The PDK used here is IHP SG13G2 with a modified .lib file: the timing, capacitance and power values were changed, while the .lef, .gds and wire RC files are unchanged. All results below are for the modified .lib, and differ from what the original PDK gives.

`src/rtl/mgmt_uart_tlul.sv`:
```
// mgmt_uart_tlul: TL-UL device UART with a TX FIFO, a one-byte RX holding register and a programmable baud divider.
// Define MGMT_UART_LOOPBACK_EN to add the CTRL register (0x10) with internal TX->RX loopback.
module mgmt_uart_tlul #(
    parameter int          TxFifoDepth  = 16,
    parameter logic [15:0] BaudDivReset = 16'd434
) (
    input  logic        clk_sys_i,
    input  logic        rst_sys_i,
    input  logic [85:0] tl_i,
    output logic [51:0] tl_o,
    input  logic        uart_rx_i,
    output logic        uart_tx_o,
    output logic        irq_rx_o,
    output logic        irq_tx_empty_o
);
    localparam int AW = $clog2(TxFifoDepth);
    localparam logic [2:0] OpPutFull = 3'd0, OpPutPartial = 3'd1, OpGet = 3'd4;

    typedef enum logic [1:0] {TX_IDLE, TX_START, TX_DATA, TX_STOP} tx_state_t;
    typedef enum logic [1:0] {RX_IDLE, RX_START, RX_DATA, RX_STOP} rx_state_t;

    // tl_i packs {a_valid, a_opcode, a_param, a_size, a_source, a_address, a_mask, a_data, d_ready}
    logic        a_valid, d_ready;
    logic [2:0]  a_opcode, a_param;
    logic [1:0]  a_size;
    logic [7:0]  a_source;
    logic [31:0] a_address, a_data;
    logic [3:0]  a_mask;
    assign {a_valid, a_opcode, a_param, a_size, a_source, a_address, a_mask, a_data, d_ready} = tl_i;

    logic unused_tl;
    assign unused_tl = ^{a_param, a_mask, a_address[31:5], a_address[1:0]};

    logic        d_valid, d_error;
    logic [2:0]  d_opcode;
    logic [1:0]  d_size;
    logic [7:0]  d_source;
    logic [31:0] d_data;
    logic [15:0] baud_div;
    logic        rx_valid, overrun, frame_err;
    logic [7:0]  rx_byte;

    logic [7:0]  fifo_mem [TxFifoDepth];
    logic [AW:0] wr_ptr, rd_ptr;
    logic        fifo_empty, fifo_full, fifo_push, tx_pop;
    logic [7:0]  fifo_head;

    tx_state_t   tx_state;
    logic [15:0] tx_cnt, tx_div;
    logic [2:0]  tx_bit;
    logic [7:0]  tx_shift;
    logic        tx_line, tx_end, tx_idle, irq_en;

    rx_state_t   rx_state;
    logic [15:0] rx_cnt, rx_div;
    logic [2:0]  rx_bit;
    logic [7:0]  rx_shift;
    logic [1:0]  rx_sync;
    logic        rx_prev, rx_src, rx_mid, rx_done;

    logic        accept, rsp_err, rx_pop, wr_status, wr_baud, wr_ctrl;
    logic [31:0] rsp_data, status_word;
    logic [2:0]  a_index;

`ifdef MGMT_UART_LOOPBACK_EN
    logic loopback;
    always_ff @(posedge clk_sys_i or posedge rst_sys_i) begin
        if (rst_sys_i) loopback <= 1'b0;
        else if (wr_ctrl) loopback <= a_data[0];
    end
    assign rx_src    = loopback ? tx_line : rx_sync[1];
    assign uart_tx_o = loopback ? 1'b1 : tx_line;
`else
    assign rx_src    = rx_sync[1];
    assign uart_tx_o = tx_line;
`endif

    assign accept      = a_valid && !d_valid;
    assign a_index     = a_address[4:2];
    assign fifo_empty  = (wr_ptr == rd_ptr);
    assign fifo_full   = (wr_ptr[AW] != rd_ptr[AW]) && (wr_ptr[AW-1:0] == rd_ptr[AW-1:0]);
    assign fifo_head   = fifo_mem[rd_ptr[AW-1:0]];
    assign tx_idle     = (tx_state == TX_IDLE);
    assign status_word = {26'd0, frame_err, overrun, rx_valid, tx_idle, fifo_empty, fifo_full};

    always_comb begin
        rsp_err   = 1'b0;
        rsp_data  = 32'd0;
        fifo_push = 1'b0;
        rx_pop    = 1'b0;
        wr_status = 1'b0;
        wr_baud   = 1'b0;
        wr_ctrl   = 1'b0;
        if (a_opcode != OpGet && a_opcode != OpPutFull && a_opcode != OpPutPartial) begin
            rsp_err = 1'b1;
        end else begin
            case (a_index)
                3'd0: if (a_opcode == OpGet || fifo_full) rsp_err = 1'b1;
                      else fifo_push = accept;
                3'd1: if (a_opcode != OpGet) rsp_err = 1'b1;
                      else begin
                          rsp_data = rx_valid ? {1'b1, 23'd0, rx_byte} : 32'd0;
                          rx_pop   = accept;
                      end
                3'd2: if (a_opcode == OpGet) rsp_data = status_word;
                      else wr_status = accept;
                3'd3: if (a_opcode == OpGet) rsp_data = {16'd0, baud_div};
                      else wr_baud = accept;
`ifdef MGMT_UART_LOOPBACK_EN
                3'd4: if (a_opcode == OpGet) rsp_data = {31'd0, loopback};
                      else wr_ctrl = accept;
`endif
                default: rsp_err = 1'b1;
            endcase
        end
    end

    // Response channel, configuration and the RX holding register; a read pop is applied before a same-cycle byte load
    always_ff @(posedge clk_sys_i or posedge rst_sys_i) begin
        if (rst_sys_i) begin
            d_valid   <= 1'b0;
            d_opcode  <= 3'd0;
            d_size    <= 2'd0;
            d_source  <= 8'd0;
            d_data    <= 32'd0;
            d_error   <= 1'b0;
            baud_div  <= BaudDivReset;
            rx_valid  <= 1'b0;
            rx_byte   <= 8'd0;
            overrun   <= 1'b0;
            frame_err <= 1'b0;
        end else begin
            if (accept) begin
                d_valid  <= 1'b1;
                d_opcode <= (a_opcode == OpGet) ? 3'd1 : 3'd0;
                d_size   <= a_size;
                d_source <= a_source;
                d_data   <= rsp_err ? 32'd0 : rsp_data;
                d_error  <= rsp_err;
            end else if (d_ready) begin
                d_valid <= 1'b0;
            end
            if (wr_baud) baud_div <= (a_data[15:0] < 16'd16) ? 16'd16 : a_data[15:0];
            if (rx_done) begin
                if (!rx_src) frame_err <= 1'b1;
                if (rx_valid && !rx_pop) begin
                    overrun <= 1'b1;
                end else begin
                    rx_byte  <= rx_shift;
                    rx_valid <= 1'b1;
                end
            end else if (rx_pop) begin
                rx_valid <= 1'b0;
            end
            if (wr_status && a_data[4]) overrun <= 1'b0;
            if (wr_status && a_data[5]) frame_err <= 1'b0;
        end
    end

    assign tl_o = {d_valid, d_opcode, 3'd0, d_size, d_source, 1'b0, d_data, d_error, !d_valid};

    always_ff @(posedge clk_sys_i) begin
        if (fifo_push) fifo_mem[wr_ptr[AW-1:0]] <= a_data[7:0];
    end

    always_ff @(posedge clk_sys_i or posedge rst_sys_i) begin
        if (rst_sys_i) begin
            wr_ptr <= '0;
            rd_ptr <= '0;
        end else begin
            if (fifo_push) wr_ptr <= wr_ptr + 1'b1;
            if (tx_pop)    rd_ptr <= rd_ptr + 1'b1;
        end
    end

    // Bit length is latched at every bit boundary so a BAUDDIV write never stretches the current bit
    assign tx_end = (tx_cnt == tx_div - 16'd1);
    assign tx_pop = !fifo_empty && (tx_idle || (tx_state == TX_STOP && tx_end));

    always_ff @(posedge clk_sys_i or posedge rst_sys_i) begin
        if (rst_sys_i) begin
            tx_state <= TX_IDLE;
            tx_line  <= 1'b1;
            tx_cnt   <= 16'd0;
            tx_div   <= BaudDivReset;
            tx_bit   <= 3'd0;
            tx_shift <= 8'd0;
            irq_en   <= 1'b0;
        end else begin
            irq_en <= 1'b1;
            if (tx_idle) begin
                if (tx_pop) begin
                    tx_state <= TX_START;
                    tx_line  <= 1'b0;
                    tx_shift <= fifo_head;
                    tx_cnt   <= 16'd0;
                    tx_div   <= baud_div;
                end
            end else if (tx_end) begin
                tx_cnt <= 16'd0;
                tx_div <= baud_div;
                case (tx_state)
                    TX_START: begin
                        tx_state <= TX_DATA;
                        tx_bit   <= 3'd0;
                        tx_line  <= tx_shift[0];
                    end
                    TX_DATA: if (tx_bit == 3'd7) begin
                        tx_state <= TX_STOP;
                        tx_line  <= 1'b1;
                    end else begin
                        tx_bit  <= tx_bit + 3'd1;
                        tx_line <= tx_shift[tx_bit + 3'd1];
                    end
                    default: if (tx_pop) begin
                        tx_state <= TX_START;
                        tx_line  <= 1'b0;
                        tx_shift <= fifo_head;
                    end else begin
                        tx_state <= TX_IDLE;
                    end
                endcase
            end else begin
                tx_cnt <= tx_cnt + 16'd1;
            end
        end
    end

    assign rx_mid  = (rx_cnt == rx_div - 16'd1);
    assign rx_done = (rx_state == RX_STOP) && rx_mid;

    always_ff @(posedge clk_sys_i or posedge rst_sys_i) begin
        if (rst_sys_i) begin
            rx_sync  <= 2'b11;
            rx_prev  <= 1'b1;
            rx_state <= RX_IDLE;
            rx_cnt   <= 16'd0;
            rx_div   <= BaudDivReset;
            rx_bit   <= 3'd0;
            rx_shift <= 8'd0;
        end else begin
            rx_sync <= {rx_sync[0], uart_rx_i};
            rx_prev <= rx_src;
            case (rx_state)
                RX_IDLE: if (rx_prev && !rx_src) begin
                    rx_state <= RX_START;
                    rx_cnt   <= 16'd0;
                    rx_div   <= baud_div;
                end
                RX_START: if (rx_cnt == {1'b0, rx_div[15:1]}) begin
                    rx_state <= rx_src ? RX_IDLE : RX_DATA;
                    rx_cnt   <= 16'd0;
                    rx_bit   <= 3'd0;
                end else begin
                    rx_cnt <= rx_cnt + 16'd1;
                end
                RX_DATA: if (rx_mid) begin
                    rx_shift <= {rx_src, rx_shift[7:1]};
                    rx_cnt   <= 16'd0;
                    rx_bit   <= rx_bit + 3'd1;
                    if (rx_bit == 3'd7) rx_state <= RX_STOP;
                end else begin
                    rx_cnt <= rx_cnt + 16'd1;
                end
                default: if (rx_mid) rx_state <= RX_IDLE;
                         else rx_cnt <= rx_cnt + 16'd1;
            endcase
        end
    end

    assign irq_rx_o       = rx_valid;
    assign irq_tx_empty_o = irq_en && fifo_empty && tx_idle;
endmodule

```
`config.mk`:
```
export PLATFORM = ihp-sg13g2
export DESIGN_NAME = mgmt_uart_tlul
export DESIGN_NICKNAME = d
export VERILOG_FILES = /design/src/rtl/mgmt_uart_tlul.sv
export SDC_FILE = /design/constraint.sdc
export NUM_CORES = 1
export LEC_CHECK = 0
export ABC_AREA = 1
export BUFFER_PORTS_ARGS = -buffer_cell sg13g2_buf_2
export CAP_MARGIN = 25
export CORE_MARGIN = 24
export CORE_UTILIZATION = 30
export DETAILED_ROUTE_END_ITERATION = 8
export GPL_TIMING_DRIVEN = 0
export LIB_FILES = /design/modified/sg13g2_stdcell_typ_1p20V_25C.lib
export SLEW_MARGIN = 40
export SYNTH_ARGS = -nofsm -noshare
export SYNTH_HDL_FRONTEND = slang
export SYNTH_SLANG_ARGS = --single-unit
export TNS_END_PERCENT = 10
```
`constraint.sdc`:
```
create_clock -name clk_sys_i -period 4.7 [get_ports clk_sys_i]
set_input_delay 0.47 -clock clk_sys_i [delete_from_list [all_inputs] [get_ports clk_sys_i]]
set_output_delay 0.47 -clock clk_sys_i [all_outputs]
set_load 0.02 [all_outputs]
```
`ihp-sg13g2_excerpts/config.mk`:
```
# Excerpt of ihp-sg13g2/config.mk
# The design's config.mk overrides what is set with ?=.
export DONT_USE_CELLS += \
sg13g2_lgcp_1 \
sg13g2_sighold \
sg13g2_slgcp_1 \
sg13g2_dfrbp_2
export MIN_ROUTING_LAYER    ?= Metal2
export MAX_ROUTING_LAYER    ?= Metal5
```
`ihp-sg13g2_excerpts/tech.lef`:
```
# Excerpt of ihp-sg13g2/lef/sg13g2_tech.lef
LAYER Metal2
  TYPE ROUTING ;
  DIRECTION VERTICAL ;
  PITCH 0.48 ;
  WIDTH 0.20 ;
END Metal2
LAYER Metal3
  TYPE ROUTING ;
  DIRECTION HORIZONTAL ;
  PITCH 0.42 ;
  WIDTH 0.20 ;
END Metal3
LAYER Metal4
  TYPE ROUTING ;
  DIRECTION VERTICAL ;
  PITCH 0.48 ;
  WIDTH 0.20 ;
END Metal4
LAYER Metal5
  TYPE ROUTING ;
  DIRECTION HORIZONTAL ;
  PITCH 0.42 ;
  WIDTH 0.20 ;
END Metal5
# Excerpt of ihp-sg13g2/lef/sg13g2_stdcell.lef
SITE CoreSite
  CLASS CORE ;
  SIZE 0.48 BY 3.78 ;
END CoreSite
```
`ihp-sg13g2_excerpts/setRC.tcl`:
```
# Excerpt of ihp-sg13g2/setRC.tcl
# Resistance in kohm and capacitance in pF, per um of wire. Final timing uses extracted values instead.
set_layer_rc -layer Metal2 -resistance 2.53519E-03 -capacitance 1.69121E-04
set_layer_rc -layer Metal3 -resistance 1.54329E-03 -capacitance 1.82832E-04
set_layer_rc -layer Metal4 -resistance 6.31424E-04 -capacitance 1.66454E-04
set_layer_rc -layer Metal5 -resistance 6.84051E-04 -capacitance 8.57431E-05
set_wire_rc -signal -resistance 2.07259E-03 -capacitance 1.73072E-04
set_wire_rc -clock -resistance 2.48603E-03 -capacitance 1.44812E-04
```
`ihp-sg13g2_excerpts/modified/cells.lib`:
```
/* modified .lib: these are not the original PDK's values */
/* Excerpt of the modified library that the flow read. Cells: for some kinds of gate, the type with
   the most instances after synthesis of run 1. It also covers part of the worst setup path after
   synthesis of run 1. Some of that path's arcs have their delay table, with only the index points
   near the path's slews and loads. Of an arc's conditions, only those that set its delay on the
   path are kept. The other tables are samples, cut to their first index points. Other cells,
   attributes and tables are omitted. */
/* /design/modified/sg13g2_stdcell_typ_1p20V_25C.lib (modified) */
library (sg13g2_stdcell_typ_1p20V_25C) {
  delay_model : table_lookup;
  capacitive_load_unit (1,pf);
  leakage_power_unit : "1pW";
  time_unit : "1ns";
  voltage_unit : "1V";
  nom_voltage : 1.2;
  power_lut_template (POWER_7x7ds1) {
    variable_1 : input_transition_time;
    variable_2 : total_output_net_capacitance;
  }
  lu_table_template (TIMING_DELAY_7x7ds1) {
    variable_1 : input_net_transition;
    variable_2 : total_output_net_capacitance;
  }
  power_lut_template (passive_POWER_7x1ds1) {
    variable_1 : input_transition_time;
  }
  cell (sg13g2_a21oi_1) {
    area : 9.072;
    cell_leakage_power : 310.233;
    pin (Y) {
      direction : "output";
      function : "!((A1*A2)+B1)";
      timing () {
        related_pin : "B1";
        timing_sense : negative_unate;
        timing_type : combinational;
        when : "(A1 * !A2)";
        cell_fall (TIMING_DELAY_7x7ds1) {
          index_1 ("0.0186, 0.0966");
          index_2 ("0.001, 0.0234, 0.039");
          values ( \
            "0.0229289, 0.0765837, 0.112352", \
            "0.04537, 0.124139, 0.16303" \
          );
        }
      }
      internal_power () {
        related_pin : "B1";
        rise_power (POWER_7x7ds1) {
          index_1 ("0.0186, 0.0966, 0.174");
          index_2 ("0.001, 0.0234, 0.039");
          values ( \
            "0.00205045, 0.00245955, 0.00242181", \
            "0.0019961, 0.00223201, 0.00227592", \
            "0.0021369, 0.00216202, 0.00221642" \
          );
        }
      }
    }
    pin (A1) {
      direction : "input";
      capacitance : 0.0039181;
    }
    pin (A2) {
      direction : "input";
      capacitance : 0.00396434;
    }
    pin (B1) {
      direction : "input";
      capacitance : 0.00374178;
    }
  }
  cell (sg13g2_and3_1) {
    area : 12.7008;
    cell_leakage_power : 376.921;
    pin (X) {
      direction : "output";
      function : "(A*B*C)";
      timing () {
        related_pin : "A";
        timing_sense : positive_unate;
        timing_type : combinational;
        cell_rise (TIMING_DELAY_7x7ds1) {
          index_1 ("0.0186, 0.0966, 0.174");
          index_2 ("0.001, 0.0234, 0.039");
          values ( \
            "0.10788, 0.19861, 0.251365", \
            "0.14604, 0.237382, 0.290483", \
            "0.173819, 0.267002, 0.32013" \
          );
        }
      }
    }
    pin (A) {
      direction : "input";
      capacitance : 0.00228215;
    }
    pin (B) {
      direction : "input";
      capacitance : 0.00226297;
    }
    pin (C) {
      direction : "input";
      capacitance : 0.00227023;
    }
  }
  cell (sg13g2_buf_1) {
    area : 7.2576;
    cell_leakage_power : 209.602;
    pin (X) {
      direction : "output";
      function : "A";
    }
    pin (A) {
      direction : "input";
      capacitance : 0.0027387;
    }
  }
  cell (sg13g2_buf_4) {
    area : 14.5152;
    pin (X) {
      direction : "output";
      function : "A";
      timing () {
        related_pin : "A";
        timing_sense : positive_unate;
        timing_type : combinational;
        cell_rise (TIMING_DELAY_7x7ds1) {
          index_1 ("0.0186, 0.0966");
          index_2 ("0.001, 0.0936");
          values ( \
            "0.0701541, 0.145007", \
            "0.111436, 0.18746" \
          );
        }
      }
    }
    pin (A) {
      direction : "input";
      capacitance : 0.0044796;
    }
  }
  cell (sg13g2_dfrbpq_1) {
    area : 48.9888;
    cell_leakage_power : 1291.61;
    pin (Q) {
      direction : "output";
      function : "IQ";
      timing () {
        related_pin : "CLK";
        timing_sense : non_unate;
        timing_type : rising_edge;
        cell_rise (TIMING_DELAY_7x7ds1) {
          index_1 ("0.0186, 0.0966");
          index_2 ("0.0234, 0.039");
          values ( \
            "0.201616, 0.241034", \
            "0.236329, 0.275852" \
          );
        }
      }
    }
    pin (CLK) {
      direction : "input";
      capacitance : 0.0034621;
      internal_power () {
        rise_power (passive_POWER_7x1ds1) {
          index_1 ("0.0186, 0.0966, 0.174");
          values ( \
            "0.0134771, 0.0130058, 0.013038" \
          );
        }
      }
    }
    pin (D) {
      direction : "input";
      capacitance : 0.00177452;
    }
    pin (RESET_B) {
      direction : "input";
      capacitance : 0.00635832;
    }
    ff (IQ,IQN) {
      clear : "RESET_B'";
      clocked_on : "CLK";
      next_state : "D";
    }
  }
  cell (sg13g2_inv_1) {
    area : 5.4432;
    cell_leakage_power : 129.157;
    pin (Y) {
      direction : "output";
      function : "!(A)";
    }
    pin (A) {
      direction : "input";
      capacitance : 0.00378503;
    }
  }
  cell (sg13g2_inv_4) {
    area : 10.8864;
    pin (Y) {
      direction : "output";
      function : "!(A)";
      timing () {
        related_pin : "A";
        timing_sense : negative_unate;
        timing_type : combinational;
        cell_fall (TIMING_DELAY_7x7ds1) {
          index_1 ("0.0966, 0.174");
          index_2 ("0.001, 0.0936");
          values ( \
            "0.0409348, 0.150627", \
            "0.0511154, 0.194083" \
          );
        }
      }
    }
    pin (A) {
      direction : "input";
      capacitance : 0.0148119;
    }
  }
  cell (sg13g2_mux2_1) {
    area : 18.144;
    cell_leakage_power : 460.654;
    pin (X) {
      direction : "output";
      function : "(!S*A0)+(S*A1)";
      timing () {
        related_pin : "A0";
        timing_sense : positive_unate;
        timing_type : combinational;
        cell_rise (TIMING_DELAY_7x7ds1) {
          index_1 ("0.0186, 0.0966, 0.174");
          index_2 ("0.001, 0.0234");
          values ( \
            "0.0925374, 0.175255", \
            "0.134134, 0.217242", \
            "0.162441, 0.246594" \
          );
        }
      }
    }
    pin (A0) {
      direction : "input";
      capacitance : 0.00333666;
    }
    pin (A1) {
      direction : "input";
      capacitance : 0.00346153;
    }
    pin (S) {
      direction : "input";
      capacitance : 0.00606037;
    }
  }
  cell (sg13g2_nand2_1) {
    area : 7.2576;
    cell_leakage_power : 142.18;
    pin (Y) {
      direction : "output";
      function : "!(A*B)";
    }
    pin (A) {
      direction : "input";
      capacitance : 0.00268391;
    }
    pin (B) {
      direction : "input";
      capacitance : 0.00276965;
    }
  }
  cell (sg13g2_nand2_2) {
    area : 10.8864;
    pin (Y) {
      direction : "output";
      function : "!(A*B)";
      timing () {
        related_pin : "A";
        timing_sense : negative_unate;
        timing_type : combinational;
        cell_fall (TIMING_DELAY_7x7ds1) {
          index_1 ("0.0966, 0.174, 0.3294");
          index_2 ("0.001, 0.0468");
          values ( \
            "0.0837024, 0.292202", \
            "0.10399, 0.35405", \
            "0.131297, 0.451357" \
          );
        }
      }
    }
    pin (A) {
      direction : "input";
      capacitance : 0.00520021;
    }
    pin (B) {
      direction : "input";
      capacitance : 0.00531321;
    }
  }
  cell (sg13g2_nor2_1) {
    area : 7.2576;
    cell_leakage_power : 136.824;
    pin (Y) {
      direction : "output";
      function : "!(A+B)";
      internal_power () {
        related_pin : "B";
        rise_power (POWER_7x7ds1) {
          index_1 ("0.0186, 0.0966, 0.174");
          index_2 ("0.001, 0.0234, 0.039");
          values ( \
            "0.00161027, 0.00191146, 0.00191327", \
            "0.00155014, 0.00172886, 0.00175447", \
            "0.00166122, 0.00171292, 0.00172664" \
          );
        }
      }
    }
    pin (A) {
      direction : "input";
      capacitance : 0.00307109;
    }
    pin (B) {
      direction : "input";
      capacitance : 0.00294825;
    }
  }
  cell (sg13g2_nor3_2) {
    area : 16.3296;
    pin (Y) {
      direction : "output";
      function : "!(A+B+C)";
      timing () {
        related_pin : "C";
        timing_sense : negative_unate;
        timing_type : combinational;
        cell_rise (TIMING_DELAY_7x7ds1) {
          index_1 ("0.0186, 0.0966, 0.174");
          index_2 ("0.001, 0.0468, 0.078");
          values ( \
            "0.0472239, 0.258597, 0.398574", \
            "0.0709179, 0.288496, 0.429205", \
            "0.0854669, 0.319717, 0.460368" \
          );
        }
      }
    }
    pin (A) {
      direction : "input";
      capacitance : 0.00581729;
    }
    pin (B) {
      direction : "input";
      capacitance : 0.00580932;
    }
    pin (C) {
      direction : "input";
      capacitance : 0.00562757;
    }
  }
  cell (sg13g2_o21ai_1) {
    area : 9.072;
    cell_leakage_power : 259.612;
    pin (Y) {
      direction : "output";
      function : "!((A1+A2)*B1)";
      timing () {
        related_pin : "A1";
        timing_sense : negative_unate;
        timing_type : combinational;
        cell_rise (TIMING_DELAY_7x7ds1) {
          index_1 ("0.0186, 0.0966, 0.174");
          index_2 ("0.001, 0.0234");
          values ( \
            "0.0648363, 0.216918", \
            "0.0924879, 0.248351", \
            "0.110467, 0.275252" \
          );
        }
      }
    }
    pin (A1) {
      direction : "input";
      capacitance : 0.00438302;
    }
    pin (A2) {
      direction : "input";
      capacitance : 0.00434278;
    }
    pin (B1) {
      direction : "input";
      capacitance : 0.00417252;
    }
  }
  cell (sg13g2_or3_1) {
    area : 12.7008;
    cell_leakage_power : 253.6;
    pin (X) {
      direction : "output";
      function : "(A+B+C)";
      timing () {
        related_pin : "A";
        timing_sense : positive_unate;
        timing_type : combinational;
        cell_rise (TIMING_DELAY_7x7ds1) {
          index_1 ("0.0186, 0.0966");
          index_2 ("0.001, 0.0234, 0.039");
          values ( \
            "0.0761766, 0.155992, 0.20757", \
            "0.124422, 0.204703, 0.256233" \
          );
        }
      }
    }
    pin (A) {
      direction : "input";
      capacitance : 0.00350221;
    }
    pin (B) {
      direction : "input";
      capacitance : 0.0034123;
    }
    pin (C) {
      direction : "input";
      capacitance : 0.00324416;
    }
  }
  cell (sg13g2_tiehi) {
    area : 7.2576;
    cell_leakage_power : 159.682;
    pin (L_HI) {
      direction : "output";
      function : "1";
    }
  }
  cell (sg13g2_xnor2_1) {
    area : 14.5152;
    cell_leakage_power : 420.697;
    pin (Y) {
      direction : "output";
      function : "!(A^B)";
      timing () {
        related_pin : "B";
        timing_sense : positive_unate;
        timing_type : combinational;
        when : "A";
        cell_fall (TIMING_DELAY_7x7ds1) {
          index_1 ("0.0186, 0.0966");
          index_2 ("0.001, 0.0234");
          values ( \
            "0.115823, 0.262736", \
            "0.167372, 0.31817" \
          );
        }
      }
    }
    pin (A) {
      direction : "input";
      capacitance : 0.00573423;
    }
    pin (B) {
      direction : "input";
      capacitance : 0.00519008;
    }
  }
}
```
(results with the modified .lib)
======== Use of the excerpt's cells after synthesis of run 1 ========
cells by type
  cell                           count  area of all instances (µm²)
  nor2_1                         416    3019.2
  dfrbpq_1                       290    14206.8
  inv_1                          284    1545.9
  a21oi_1                        255    2313.4
  buf_1                          90     653.2
  o21ai_1                        71     644.1
  nand2_1                        61     442.7
  xnor2_1                        16     232.2
  mux2_1                         12     217.7
  buf_4                          7      101.6
  nand2_2                        7      76.2
  nor3_2                         6      98.0
  and3_1                         3      38.1
  or3_1                          1      12.7
  inv_4                          1      10.9
  tiehi                          1      7.3
  types not in the excerpt (19)  272    2850.4
  total                          1793   26470.3

======== Slew, load and delay along the worst setup path after synthesis of run 1 ========
Ideal clock, no wire load.
start of the path
  path type ............................... reg-to-reg
  launch clock arrival .................... 0.0000 ns
arcs
  cell      arc     edges       input slew (ns)  output load (pF)  cell delay (ns)  output arrival (ns)
  dfrbpq_1  CLK->Q  rise->rise  0.0000           0.0262            0.2003           0.2003
  inv_4     A->Y    rise->fall  0.1039           0.0160            0.0602           0.2605
  nor3_2    C->Y    fall->rise  0.0415           0.0167            0.1273           0.3878
  nand2_2   A->Y    rise->fall  0.1442           0.0111            0.1479           0.5358
  nor4_2    D->Y    fall->rise  0.1127           0.0167            0.1904           0.7261
  nand2_2   A->Y    rise->fall  0.2103           0.0150            0.1920           0.9181
  nor4_2    D->Y    fall->rise  0.1486           0.0152            0.1908           1.1089
  nand2_2   A->Y    rise->fall  0.2026           0.0083            0.1511           1.2600
  nor3_2    C->Y    fall->rise  0.1142           0.0142            0.1379           1.3978
  nor2_1    A->Y    rise->fall  0.1379           0.0052            0.0764           1.4742
  xnor2_1   B->Y    fall->fall  0.0500           0.0088            0.1881           1.6622
  nor4_2    C->Y    fall->rise  0.1206           0.0258            0.2772           1.9394
  nor2_1    B->Y    rise->fall  0.2836           0.0043            0.0848           2.0242
  buf_4     A->X    fall->fall  0.0651           0.0607            0.1253           2.1495
  inv_8     A->Y    fall->rise  0.0600           0.0286            0.0461           2.1956
  buf_4     A->X    rise->rise  0.0375           0.0383            0.1105           2.3060
  a21oi_1   B1->Y   rise->fall  0.0546           0.0029            0.0387           2.3448
  nor2_1    B->Y    fall->rise  0.0503           0.0018            0.0504           2.3952
at the end point
  data arrival time ....................... 2.3952 ns
  data required time ...................... 4.5886 ns
  slack ................................... 2.1934 ns

(results with the modified .lib)
==> out/results.md, run 1 <==
| Result | Reported | Unit |
|:---|:---|:---|
| Critical path endpoint | fifo_mem[15][6] | - |
| Startpoint of the lowest-slack hold path | rx_sync[0] | - |
| DIE HEIGHT | 345 | um |
| Max-Slew Margin vs Limit | 77.5 | % |
| Fraction of final layout cells with drive strength greater than 1 | 7.05 | % |
| Number of violations reported at the end of detailed-routing iteration 0 | 851 | - |
| Number of setup buffers added after CTS | 0 | - |
| Overall power after layout | 7.96 | mW |
| DP HPWL | 49700 | um |
| Antenna violations before repair | 0 | - |
| Final std cells w/o fill | 2155 | - |
| Core Rows | 77 | - |
| Number of sinks on the clock net | 290 | - |
| Via-to-Cell Ratio | 6.07 | - |
| Nets | 2242 | - |
| Critical Path Sink Type | register | - |
| Synth-to-Final Area Change | 17.6 | % |
| Period utilization | 75.4 | % |
| Worst Reg-to-Reg Cells | 19 | - |
| Drc violations | 0 | - |
| Post-route clock skew | 0.0112 | ns |
| Number of iterations in the first detailed-routing pass | 5 | - |
| Total vias in the final route | 13.1k | - |
| Post-synth cell types | 35 | - |
| Pin count of the biggest net entering global routing | 9 | - |
| Measured slew at the worst slew-check pin | 0.564 | ns |
| Worst endpoint data arrival time | 3.71 | ns |
| Result of the run | complete, no violations | - |
| First-pass GRT wire length | 95500 | um |
| R2R Path Start | d_valid | - |
| Number of buffers inserted by hold repair at cts | 0 | - |
| Setup violators final | 0 | - |
| Initial Utilization | 30.7 | % |
| Fin. Hold Viols | 0 | - |
| Number of global-route vias before repair | 13.1k | - |
| Core region area | 86300 | um2 |
| Leak pwr | 9680 | nW |
| H-Tree Level Count | 3 | - |
| Global placement routability congestion | 0.487 | - |
| Well Taps | 0 | - |
| Commonest cells after routing, fill and taps aside | nor2_1, dfrbpq_1, inv_1, a21oi_1, buf_1 | - |
| Pins over their fanout limit | 0 | - |
| Sequential share of the synthesized area | 53.7 | % |
| Antenna cell count | 0 | - |
| CTS Root Buffer Type | buf_16 | - |
| Inst Count DP | 2105 | - |
| Maximum buffer depth of the clock tree | 3 | - |
| Die footprint | 119000 | um2 |
| Global router's overall resource usage | 6.96 | % |
| CP Class | register to register | - |
| Final critical-path setup slack | 1.16 | ns |
| Crit path required time | 4.87 | ns |
| Clk Latency, worst-skew pair | 0.29 | ns |
| Number of buffers inserted during clock tree synthesis | 46 | - |
| Die Span X | 345 | um |
| Commonest non-fill, non-tap cell in the layout | nor2_1 | - |
| Max capacitance violation total | 0 | - |
| Mean instance size in the synthesized netlist | 14.8 | um2 |
| Placement Setup Slack | 0.784 | ns |
| Worst reg2reg setup slack | 1.16 | ns |
| Power density cells | 256 | nW/um2 |
| TNS Setup | 0 | ns |
| Number of synthesized register bits | 290 | - |
| Hold Crit Class | register to register | - |
| Detail Route Antenna Nets | 0 | - |
| Synthesized instance count | 1793 | - |
| I/O pin count | 144 | - |
| Number of max-slew violations in the final report | 0 | - |
| Reg2Reg Capture Point | fifo_mem[15][6] | - |
| Final critical-path required period | 3.54 | ns |
| Count of port buffers added during placement | 63 | - |
| Per-cell routed wire length | 29.5 | um |
| RSZ-0062 raised after global routing | false | - |
| Worst Path Max Fanout | 8 | - |
| Timing-limited maximum frequency | 0.282 | GHz |
| Clock transition time at the flip-flop clock pins of the worst setup and hold paths | 0.03 | ns |
| Worst supply voltage drop on vdd | 3.27 | mV |
| Total overflow reported by the global router | 0 | - |
| PostCTS Resize Cnt | 0 | - |
| Worst Setup Start Kind | register | - |
| Post-synthesis instance area | 26500 | um2 |
| Timing startpoint of the critical path | d_valid | - |
| CTS tree | done | - |
| Yosys warning count | 1 | - |
| Final wirelength | 63500 | um |
-- per-layer routing --
layer	track usage [%]	vias up	part of all wire, %	wire [um]
Metal1	-	6581	-	-
Metal3	11.4	401	45	28500
Metal2	17.0	6093	50	32100
Metal5	0.0346	-	0.20	128
Metal4	0.0143	8	4.3	2760
-- cells in the mapped netlist, drive strengths merged --
library cell / number / area share (%)
a21oi: 255 / 8.7
a21o: 11 / 0.53
nand3: 9 / 0.31
xnor2: 16 / 0.88
xor2: 6 / 0.33
nor2b: 46 / 1.6
nor2: 418 / 11
a221oi: 24 / 1.3
buf: 103 / 3.1
mux2: 12 / 0.82
nor3: 86 / 3.1
a22oi: 48 / 2.0
dfrbpq: 290 / 54
o21ai: 71 / 2.4
and2: 3 / 0.10
inv: 290 / 6.1
nand4: 6 / 0.25
nand3b: 1 / 0.048
nand2: 68 / 2.0
tiehi: 1 / 0.027
or2: 1 / 0.034
tielo: 1 / 0.027
or3: 1 / 0.048
nand2b: 5 / 0.17
and3: 3 / 0.14
nor4: 18 / 0.90
-- worst min-delay path by stage --
stage | cells after the start | end | slack [ns]
CTS | 0 | rx_sync[1] | 0.19
global placement | 0 | rx_sync[1] | 0.17
floorplan | 0 | rx_sync[1] | 0.17
detailed placement | 0 | rx_sync[1] | 0.17
global route | 0 | rx_sync[1] | 0.19
finish | 0 | rx_sync[1] | 0.19
-- through the flow --
stage / hold slack [ns] / utilization [%] / area [um2]
floorplan: 0.168 / - / 27500
global placement: 0.174 / 32.6 / 28100
detailed placement: 0.173 / 33.4 / 28900
CTS: 0.186 / 36.0 / 31100
global route: 0.191 / 36.0 / 31100
finish: 0.187 / 36.0 / 31100
-- worst max-delay path: stages, from the launching register on --
cell and delay (ns):
dfrbpq_1 0.17, inv_1 0.06, nand2_1 0.09, buf_1 0.14
buf_1 0.21, inv_1 0.28, nand3_1 0.41, nor2_1 0.18
inv_1 0.12, nor2_1 0.15, inv_1 0.10, nor2_1 0.17
nand2_1 0.27, nor2_1 0.10, buf_1 0.26, buf_1 0.21
buf_1 0.28, nor2b_1 0.08, a21oi_1 0.09, inv_1 0.06
-- flip-flops by register name, indices dropped and copies added (netlist names), 2 cells and up --
register / count
tx_state: 2
tx_cnt: 16
rx_div: 16
rx_byte: 8
rx_cnt: 16
d_size: 2
rx_state: 2
rx_bit: 3
tx_bit: 3
rx_sync: 2
wr_ptr: 5
tx_div: 16
tx_shift: 8
fifo_mem: 128
d_source: 8
rd_ptr: 5
d_data: 17
baud_div: 16
rx_shift: 8
-- power breakdown --
group | switching, mW | internal [mW] | total [mW]
combinational | 0.425 | 0.202 | 0.628
clock | 0.886 | 2.03 | 2.92
sequential | 0.126 | 4.28 | 4.41
total | 1.44 | 6.52 | 7.96
-- layout make-up --
type	instances	area, um2
fill	5532	55200
multi-input combinational	1108	9840
buffer	103	809
timing repair buffer	164	1300
inverter	290	1610
clock buffer	50	2270
sequential	290	14200
tie	150	1090
-- logic make-up (layout without fill, tap and decap cells) --
family | Yosys count | in the layout | share of synthesized area, %
muxes | 12 | 12 | 0.823
other | 2 | 150 | 0.0548
AOI/OAI and AO/OA | 409 | 409 | 15.0
DFF | 290 | 290 | 53.7
buffers and inverters | 393 | 607 | 9.12
xor gates and xnor gates | 22 | 22 | 1.21
and+or+nand+nor | 665 | 665 | 20.1
(Power assumes the default switching activity.)
==> run 2, diff against run 1 <==
==> constraint.sdc (replaced) <==
create_clock -name clk_sys_i -period 3.32 [get_ports clk_sys_i]
set_input_delay 0.332 -clock clk_sys_i [delete_from_list [all_inputs] [get_ports clk_sys_i]]
set_output_delay 0.332 -clock clk_sys_i [all_outputs]
set_load 0.02 [all_outputs]
(results with the modified .lib)
==> run 2 against run 1 <==
  * Register-to-register slack lost 0.95 ns
  * Final cell count rose by 0.74%
  * Highest routed layer unchanged
  * Non-clock buffer count up 16
  * Utilization up 0.28 points
  * Critical path type unchanged
  * Count of clock-buffer cells in the layout unchanged
  * Clock skew is essentially flat
  * Fmax grew 14%
  * Combinational power up 44%
  * Global-route usage about the same
==> out/results.md, run 2 (synthesized netlist as in run 1, its figures left out) <==
| Result | Reported | Unit | Delta |
|:---|:---|:---|:---|
| Total vias in the final route | 13.2k | - | was 13.1k |
| Nets | 2258 | - | was 2242 |
| Well Taps | 0 | - | unchanged |
| Slowest cell on the critical path | dfrbpq_1 | - | was nand3_1 |
| Setup violators final | 0 | - | unchanged |
| Timing-limited maximum frequency | 0.321 | GHz | was 0.282 GHz |
| Drc violations | 0 | - | unchanged |
| Core region area | 86300 | um2 | unchanged |
| Pin count of the biggest net entering global routing | 9 | - | unchanged |
| CP Class | register to register | - | unchanged |
| Measured slew at the worst slew-check pin | 0.572 | ns | was 0.564 ns |
| Count of port buffers added during placement | 63 | - | unchanged |
| Global placement routability congestion | 0.487 | - | unchanged |
| Die footprint | 119000 | um2 | unchanged |
| Clk Latency, worst-skew pair | 0.29 | ns | about the same |
| Final wirelength | 64000 | um | was 63500 um |
| Worst Setup Start Kind | register | - | unchanged |
| Via-to-Cell Ratio | 6.07 | - | about the same |
| Worst Reg-to-Reg Cells | 21 | - | was 19 |
| RSZ-0062 raised after global routing | true | - | was false |
| Clock transition time at the flip-flop clock pins of the worst setup and hold paths | 0.03 | ns | about the same |
| Pins over their fanout limit | 0 | - | unchanged |
| Overall power after layout | 11.3 | mW | was 7.96 mW |
| Die Span X | 345 | um | unchanged |
| Fillers | 5532 | - | unchanged |
| Antenna violations before repair | 0 | - | unchanged |
| Power density cells | 360 | nW/um2 | was 256 nW/um2 |
| DP HPWL | 49700 | um | unchanged |
| First-pass GRT wire length | 95700 | um | was 95500 um |
| Final critical-path required period | 3.12 | ns | was 3.54 ns |
| Core Rows | 77 | - | unchanged |
| Maximum buffer depth of the clock tree | 3 | - | unchanged |
| Antenna cell count | 0 | - | unchanged |
| Largest stage delay on the critical path | 0.25 | ns | was 0.41 ns |
| R2R Path Start | rx_div[1] | - | was d_valid |
| Worst endpoint data arrival time | 3.28 | ns | was 3.71 ns |
| Reg2Reg Capture Point | rx_cnt[2] | - | was fifo_mem[15][6] |
| Final critical-path setup slack | 0.204 | ns | was 1.16 ns |
| Post-route worst hold slack | 0.165 | ns | was 0.187 ns |
| Routing usage on Metal2 | 17.0 | % | about the same |
| Number of buffers inserted during clock tree synthesis | 46 | - | unchanged |
| Global router's overall resource usage | 6.97 | % | was 6.96% |
| Number of global-route vias before repair | 13.1k | - | about the same |
| Max capacitance violation total | 0 | - | unchanged |
| Inst Count DP | 2105 | - | unchanged |
| CTS tree | done | - | unchanged |
| Worst reg2reg setup slack | 0.20 | ns | was 1.16 ns |
| Final std cells w/o fill | 2171 | - | was 2155 |
| Number of sinks on the clock net | 290 | - | unchanged |
| Crit path required time | 3.49 | ns | was 4.87 ns |
| Commonest cells after routing, fill and taps aside | nor2_1, dfrbpq_1, inv_1, a21oi_1, buf_1 | - | unchanged |
| Global-route track usage on Metal4 | 0.0143 | % | unchanged |
| CTS Root Buffer Type | buf_16 | - | unchanged |
| H-Tree Level Count | 3 | - | unchanged |
| Summed area of non-filler cells in the final layout | 31400 | um2 | was 31100 um2 |
| Synth-to-Final Area Change | 18.5 | % | was 17.6% |
| Global-route Metal3 utilization | 11.4 | % | unchanged |
| List of cells traversed by the critical path | inv_4 > nor3_2 > nand2_2 > nor4_2 > nand2_2 > buf_4 > nor4_2 > buf_2 > nand2_2 > nor3_2 > nor2_1 > xnor2_1 > nor4_2 > nor2_1 > buf_4 > buf_2 > inv_8 > buf_4 > buf_2 > a21oi_1 > nor2_1 | - | was inv_1 > nand2_1 > buf_1 > buf_1 > inv_1 > nand3_1 > nor2_1 > inv_1 > nor2_1 > inv_1 > nor2_1 > nand2_1 > nor2_1 > buf_1 > buf_1 > buf_1 > nor2b_1 > a21oi_1 > inv_1 |
| Share of the core filled with cells | 36.3 | % | was 36.0% |
| Number of flip-flops under the largest register name | 128 | - | unchanged |
| Per-cell routed wire length | 29.5 | um | about the same |
| Number of max-slew violations in the final report | 0 | - | unchanged |
| Detail Route Antenna Nets | 0 | - | unchanged |
| Number of violations reported at the end of detailed-routing iteration 0 | 826 | - | was 851 |
| Worst Path Max Fanout | 8 | - | unchanged |
| Initial Utilization | 30.7 | % | unchanged |
| Critical path endpoint | rx_cnt[2] | - | was fifo_mem[15][6] |
| Critical Path Sink Type | register | - | unchanged |
| Fraction of final layout cells with drive strength greater than 1 | 8.38 | % | was 7.05% |
| Post-route clock skew | 0.0112 | ns | about the same |
| Area of placed instances | 28900 | um2 | unchanged |
| Commonest non-fill, non-tap cell in the layout | nor2_1 | - | unchanged |
| Max-Slew Margin vs Limit | 77.2 | % | was 77.5% |
| Total overflow reported by the global router | 0 | - | unchanged |
| Worst supply voltage drop on vdd | 4.63 | mV | was 3.27 mV |
| Period utilization | 93.9 | % | was 75.4% |
| Timing startpoint of the critical path | rx_div[1] | - | was d_valid |
| Number of buffers inserted by hold repair at cts | 0 | - | unchanged |
| DIE HEIGHT | 345 | um | unchanged |
| I/O pin count | 144 | - | unchanged |
| Fin. Hold Viols | 0 | - | unchanged |
| Number of iterations in the first detailed-routing pass | 6 | - | was 5 |
| Result of the run | complete, no violations | - | unchanged |
| Leak pwr | 9640 | nW | was 9680 nW |
| Placement Setup Slack | -0.458 | ns | was 0.784 ns |
| TNS Setup | 0 | ns | unchanged |
| Hold Crit Class | primary input to register | - | was register to register |
| Top Usage Layer GRT | Metal2 | - | unchanged |
[run 2: metal layers]
metal / vias to the layer above / part of all wire, % / wire, um
Metal1: 6619 / - / -
Metal3: 430 / 45 / 28600
Metal5: - / 0.28 / 178
Metal4: 13 / 4.5 / 2870
Metal2: 6121 / 50 / 32300
[run 2: power by group]
part	switching [mW]	internal, mW
sequential	0.178	6.07
combinational	0.609	0.294
clock	1.26	2.87
total	2.05	9.23
[run 2: area by class of cell]
type                    instances  area, um2  share of cell area, %
tie cells                     150       1090                   3.47
multi-input cells            1108       9930                   31.7
flip-flops and latches        290      14200                   45.3
clock buffers                  50       2270                   7.23
plain buffers                 103        811                   2.59
repair buffers                180       1450                   4.62
inverters                     290       1610                   5.14
[run 2: worst min-delay path by stage]
stage	start	to	slack, ns	cells after the start
floorplan	rx_sync[0]	rx_sync[1]	0.17	0
global placement	rx_sync[0]	rx_sync[1]	0.17	0
detailed placement	rx_sync[0]	rx_sync[1]	0.17	0
CTS	uart_rx_i	rx_sync[0]	0.12	2
global route	uart_rx_i	rx_sync[0]	0.12	2
finish	uart_rx_i	rx_sync[0]	0.17	2
[run 2: worst max-delay path: cells and delay by family (launching register included)]
kind / cells / cell delay, ns
buf+inv: 8 / 0.88
simple gates: 11 / 1.58
flops: 1 / 0.25
compound gates: 1 / 0.05
xor+xnor: 1 / 0.22
[run 2: repair_timing]
| action | CTS | global route |
|---|---|---|
| pin swaps | 3 | 13 |
| gates resized for setup | 7 | 21 |
| hold endpoints to repair | 0 | 0 |
| endpoints found under the setup margin | 56 | 132 |
| setup buffers | 1 | 15 |
==> run 3, diff against run 2 <==
--- a/config.mk
+++ b/config.mk
@@ -8,7 +8,7 @@
 export ABC_AREA = 1
 export BUFFER_PORTS_ARGS = -buffer_cell sg13g2_buf_2
 export CAP_MARGIN = 25
-export CORE_MARGIN = 24
+export CORE_MARGIN = 18
 export CORE_UTILIZATION = 30
 export DETAILED_ROUTE_END_ITERATION = 8
 export GPL_TIMING_DRIVEN = 0
(results with the modified .lib)
==> run 3 against run 2 <==
  * Sequential share of layout area increased by 0.17 points
  * Power is 0.19% lower
  * Sequential power is essentially flat
  * Critical path type unchanged
==> out/results.md, run 3 (synthesized netlist as in run 1, its figures left out) <==
| Result | Reported | Unit | Delta |
|:---|:---|:---|:---|
| Period utilization | 93.2 | % | was 93.9% |
| Die Span X | 333 | um | was 345 um |
| Core region area | 87500 | um2 | was 86300 um2 |
| Post-route clock skew | 0.0163 | ns | was 0.0112 ns |
| CP Class | register to register | - | unchanged |
| Pin count of the biggest net entering global routing | 9 | - | unchanged |
| Metal4 WL post-DR | 3240 | um | was 2870 um |
| Leak pwr | 9850 | nW | was 9640 nW |
| Commonest non-fill, non-tap cell in the layout | nor2_1 | - | unchanged |
| Total overflow reported by the global router | 0 | - | unchanged |
| Slowest cell on the critical path | dfrbpq_1 | - | unchanged |
| Largest stage delay on the critical path | 0.21 | ns | was 0.25 ns |
| Power share of the sequential group | 55.4 | % | was 55.3% |
| Final critical-path required period | 3.09 | ns | was 3.12 ns |
| CTS Root Buffer Type | buf_16 | - | unchanged |
| Number of flip-flops under the largest register name | 128 | - | unchanged |
| Metal3 layer wire length in the routed design | 27600 | um | was 28600 um |
| Antenna violations before repair | 0 | - | unchanged |
| Timing startpoint of the critical path | tx_div[1] | - | was rx_div[1] |
| Worst endpoint data arrival time | 3.26 | ns | was 3.28 ns |
| Nets | 2249 | - | was 2258 |
| Timing-limited maximum frequency | 0.323 | GHz | was 0.321 GHz |
| Cell with the most instances on the worst path | nor2_1 | - |  |
| Number of max-slew violations in the final report | 0 | - | unchanged |
| Count of port buffers added during placement | 63 | - | unchanged |
| Clk Latency, worst-skew pair | 0.29 | ns | about the same |
| Core Rows | 78 | - | was 77 |
| Clock transition time at the flip-flop clock pins of the worst setup and hold paths | 0.03 | ns | about the same |
| Crit path required time | 3.49 | ns | about the same |
| Total vias in the final route | 13.1k | - | was 13.2k |
| Worst Path Max Fanout | 8 | - | unchanged |
| Setup violators final | 0 | - | unchanged |
| Number of buffers inserted during clock tree synthesis | 46 | - | unchanged |
| Max capacitance violation total | 0 | - | unchanged |
| Result of the run | complete, no violations | - | unchanged |
| Detail Route Antenna Nets | 0 | - | unchanged |
| First-pass GRT wire length | 93100 | um | was 95700 um |
| Measured slew at the worst slew-check pin | 0.537 | ns | was 0.572 ns |
| Number of global-route vias before repair | 12.9k | - | was 13.1k |
| Power density cells | 361 | nW/um2 | was 360 nW/um2 |
| Overall power after layout | 11.3 | mW | about the same |
| Fraction of final layout cells with drive strength greater than 1 | 7.77 | % | was 8.38% |
| Drc violations | 0 | - | unchanged |
| Per-cell routed wire length | 28.6 | um | was 29.5 um |
| Maximum buffer depth of the clock tree | 3 | - | unchanged |
| Global router's overall resource usage | 7.16 | % | was 6.97% |
| Global placement routability congestion | 0.495 | - | was 0.487 |
| CTS tree | done | - | unchanged |
| Startpoint of the lowest-slack hold path | uart_rx_i | - | unchanged |
| Number of sinks on the clock net | 290 | - | unchanged |
| Summed area of non-filler cells in the final layout | 31200 | um2 | was 31400 um2 |
| Number of cells on the worst hold path | 2 | - | unchanged |
| Number of buffers inserted by hold repair at cts | 0 | - | unchanged |
| TNS Setup | 0 | ns | unchanged |
| Fin. Hold Viols | 0 | - | unchanged |
| Pins over their fanout limit | 0 | - | unchanged |
| Well Taps | 0 | - | unchanged |
| DP HPWL | 47800 | um | was 49700 um |
| Number of violations reported at the end of detailed-routing iteration 0 | 912 | - | was 826 |
| Proportion of power drawn by combinational gates | 7.8 | % | was 8.0% |
| R2R Path Start | tx_div[1] | - | was rx_div[1] |
| Switching share of power | 18.0 | % | was 18.1% |
| Number of iterations in the first detailed-routing pass | 5 | - | was 6 |
| Synth-to-Final Area Change | 18.0 | % | was 18.5% |
| List of cells traversed by the critical path | inv_2 > nor3_2 > nand2_2 > nor4_2 > nand2_2 > nor2_2 > nor2_1 > nor2_1 > nor2_1 > nor3_1 > nand2_1 > nor3_1 > nand2_2 > nor3_2 > nor2b_1 > nor3_2 > buf_2 > buf_1 > buf_4 > buf_1 > nor2_1 > a21oi_1 | - | was inv_4 > nor3_2 > nand2_2 > nor4_2 > nand2_2 > buf_4 > nor4_2 > buf_2 > nand2_2 > nor3_2 > nor2_1 > xnor2_1 > nor4_2 > nor2_1 > buf_4 > buf_2 > inv_8 > buf_4 > buf_2 > a21oi_1 > nor2_1 |
| Worst Reg-to-Reg Cells | 22 | - | was 21 |
| Critical Path Sink Type | register | - | unchanged |
| Max-Slew Margin vs Limit | 78.6 | % | was 77.2% |
| Worst supply voltage drop on vdd | 5.30 | mV | was 4.63 mV |
| Area of placed instances | 28800 | um2 | was 28900 um2 |
| Antenna cell count | 0 | - | unchanged |
| Switching power | 2.03 | mW | was 2.05 mW |
| Internal power | 9.22 | mW | was 9.23 mW |
| Final wirelength | 61800 | um | was 64000 um |
| Die footprint | 111000 | um2 | was 119000 um2 |
| Via-to-Cell Ratio | 6.04 | - | was 6.07 |
| Worst Setup Start Kind | register | - | unchanged |
| Portion of total power attributed to the clock network | 36.8 | % | was 36.7% |
| Hold Crit Class | primary input to register | - | unchanged |
| I/O pin count | 144 | - | unchanged |
| Initial Utilization | 30.3 | % | was 30.7% |
| H-Tree Level Count | 3 | - | unchanged |
| RSZ-0062 raised after global routing | true | - | unchanged |
| DIE HEIGHT | 333 | um | was 345 um |
| Wire length on Metal2 | 30900 | um | was 32300 um |
| Commonest cells after routing, fill and taps aside | nor2_1, dfrbpq_1, inv_1, a21oi_1, buf_1 | - | unchanged |
-- run 3: critical path, delay by kind of cell, from the launching register on --
kind / cells / cell delay, ns
AND/OR/NAND/NOR: 16 / 2.02
AO/OA/AOI/OAI: 1 / 0.07
flip-flops: 1 / 0.21
buffers and inverters: 5 / 0.70
-- run 3: final cells by class --
cell class | count | area (um2)
sequential | 290 | 14200
inverter | 290 | 1610
buffer | 103 | 811
tie | 150 | 1090
timing repair buffer | 171 | 1360
clock buffer | 50 | 2270
fill | 5631 | 56200
multi-input combinational | 1108 | 9900
-- run 3: per-layer routing --
metal / share of wire (%) / vias to the layer above / GRT usage [%]
Metal2: 50 / 5987 / 17.4
Metal1: - / 6609 / -
Metal4: 5.2 / 11 / 0.153
Metal3: 45 / 459 / 11.6
Metal5: 0.17 / - / 0.0337
-- run 3: final timing paths --
path | endpoint | slack [ns]
min reg2reg | rx_sync[1] | 0.19
max in group asynchronous | rx_div[9] | 1.97
min | rx_sync[0] | 0.17
max | tx_shift[0] | 0.23
min in group asynchronous | rx_div[6] | 0.52
max reg2reg | tx_shift[0] | 0.23
-- run 3: through the flow --
| step | setup WS, ns | std cells | util, % | hold slack [ns] |
|---|---|---|---|---|
| 2_1_floorplan | 0.615 | 1941 | - | 0.168 |
| 3_3_place_gp | -0.189 | 2004 | 32.2 | 0.171 |
| 3_5_place_dp | -0.159 | 2103 | 33.0 | 0.173 |
| 4_1_cts | -0.0130 | 2155 | 35.6 | 0.127 |
| 5_1_grt | -0.0290 | 2162 | 35.7 | 0.143 |
| 6_report | 0.227 | 2162 | 35.7 | 0.170 |
-- run 3: power groups by stage --
stage | Combinational [mW] | Clock [mW] | Sequential (mW)
floorplan | 0.595 | 0 | 6.26
global placement | 0.801 | 0 | 6.31
detailed placement | 0.862 | 0 | 6.29
CTS | 0.865 | 4.15 | 6.24
global route | 0.976 | 4.28 | 6.27
finish | 0.877 | 4.15 | 6.24
-- run 3: timing repair --
item | in CTS | in global routing
endpoints found under the setup margin | 21 | 87
pin swaps | 1 | 8
setup buffers | 2 | 7
resized for setup | 2 | 13
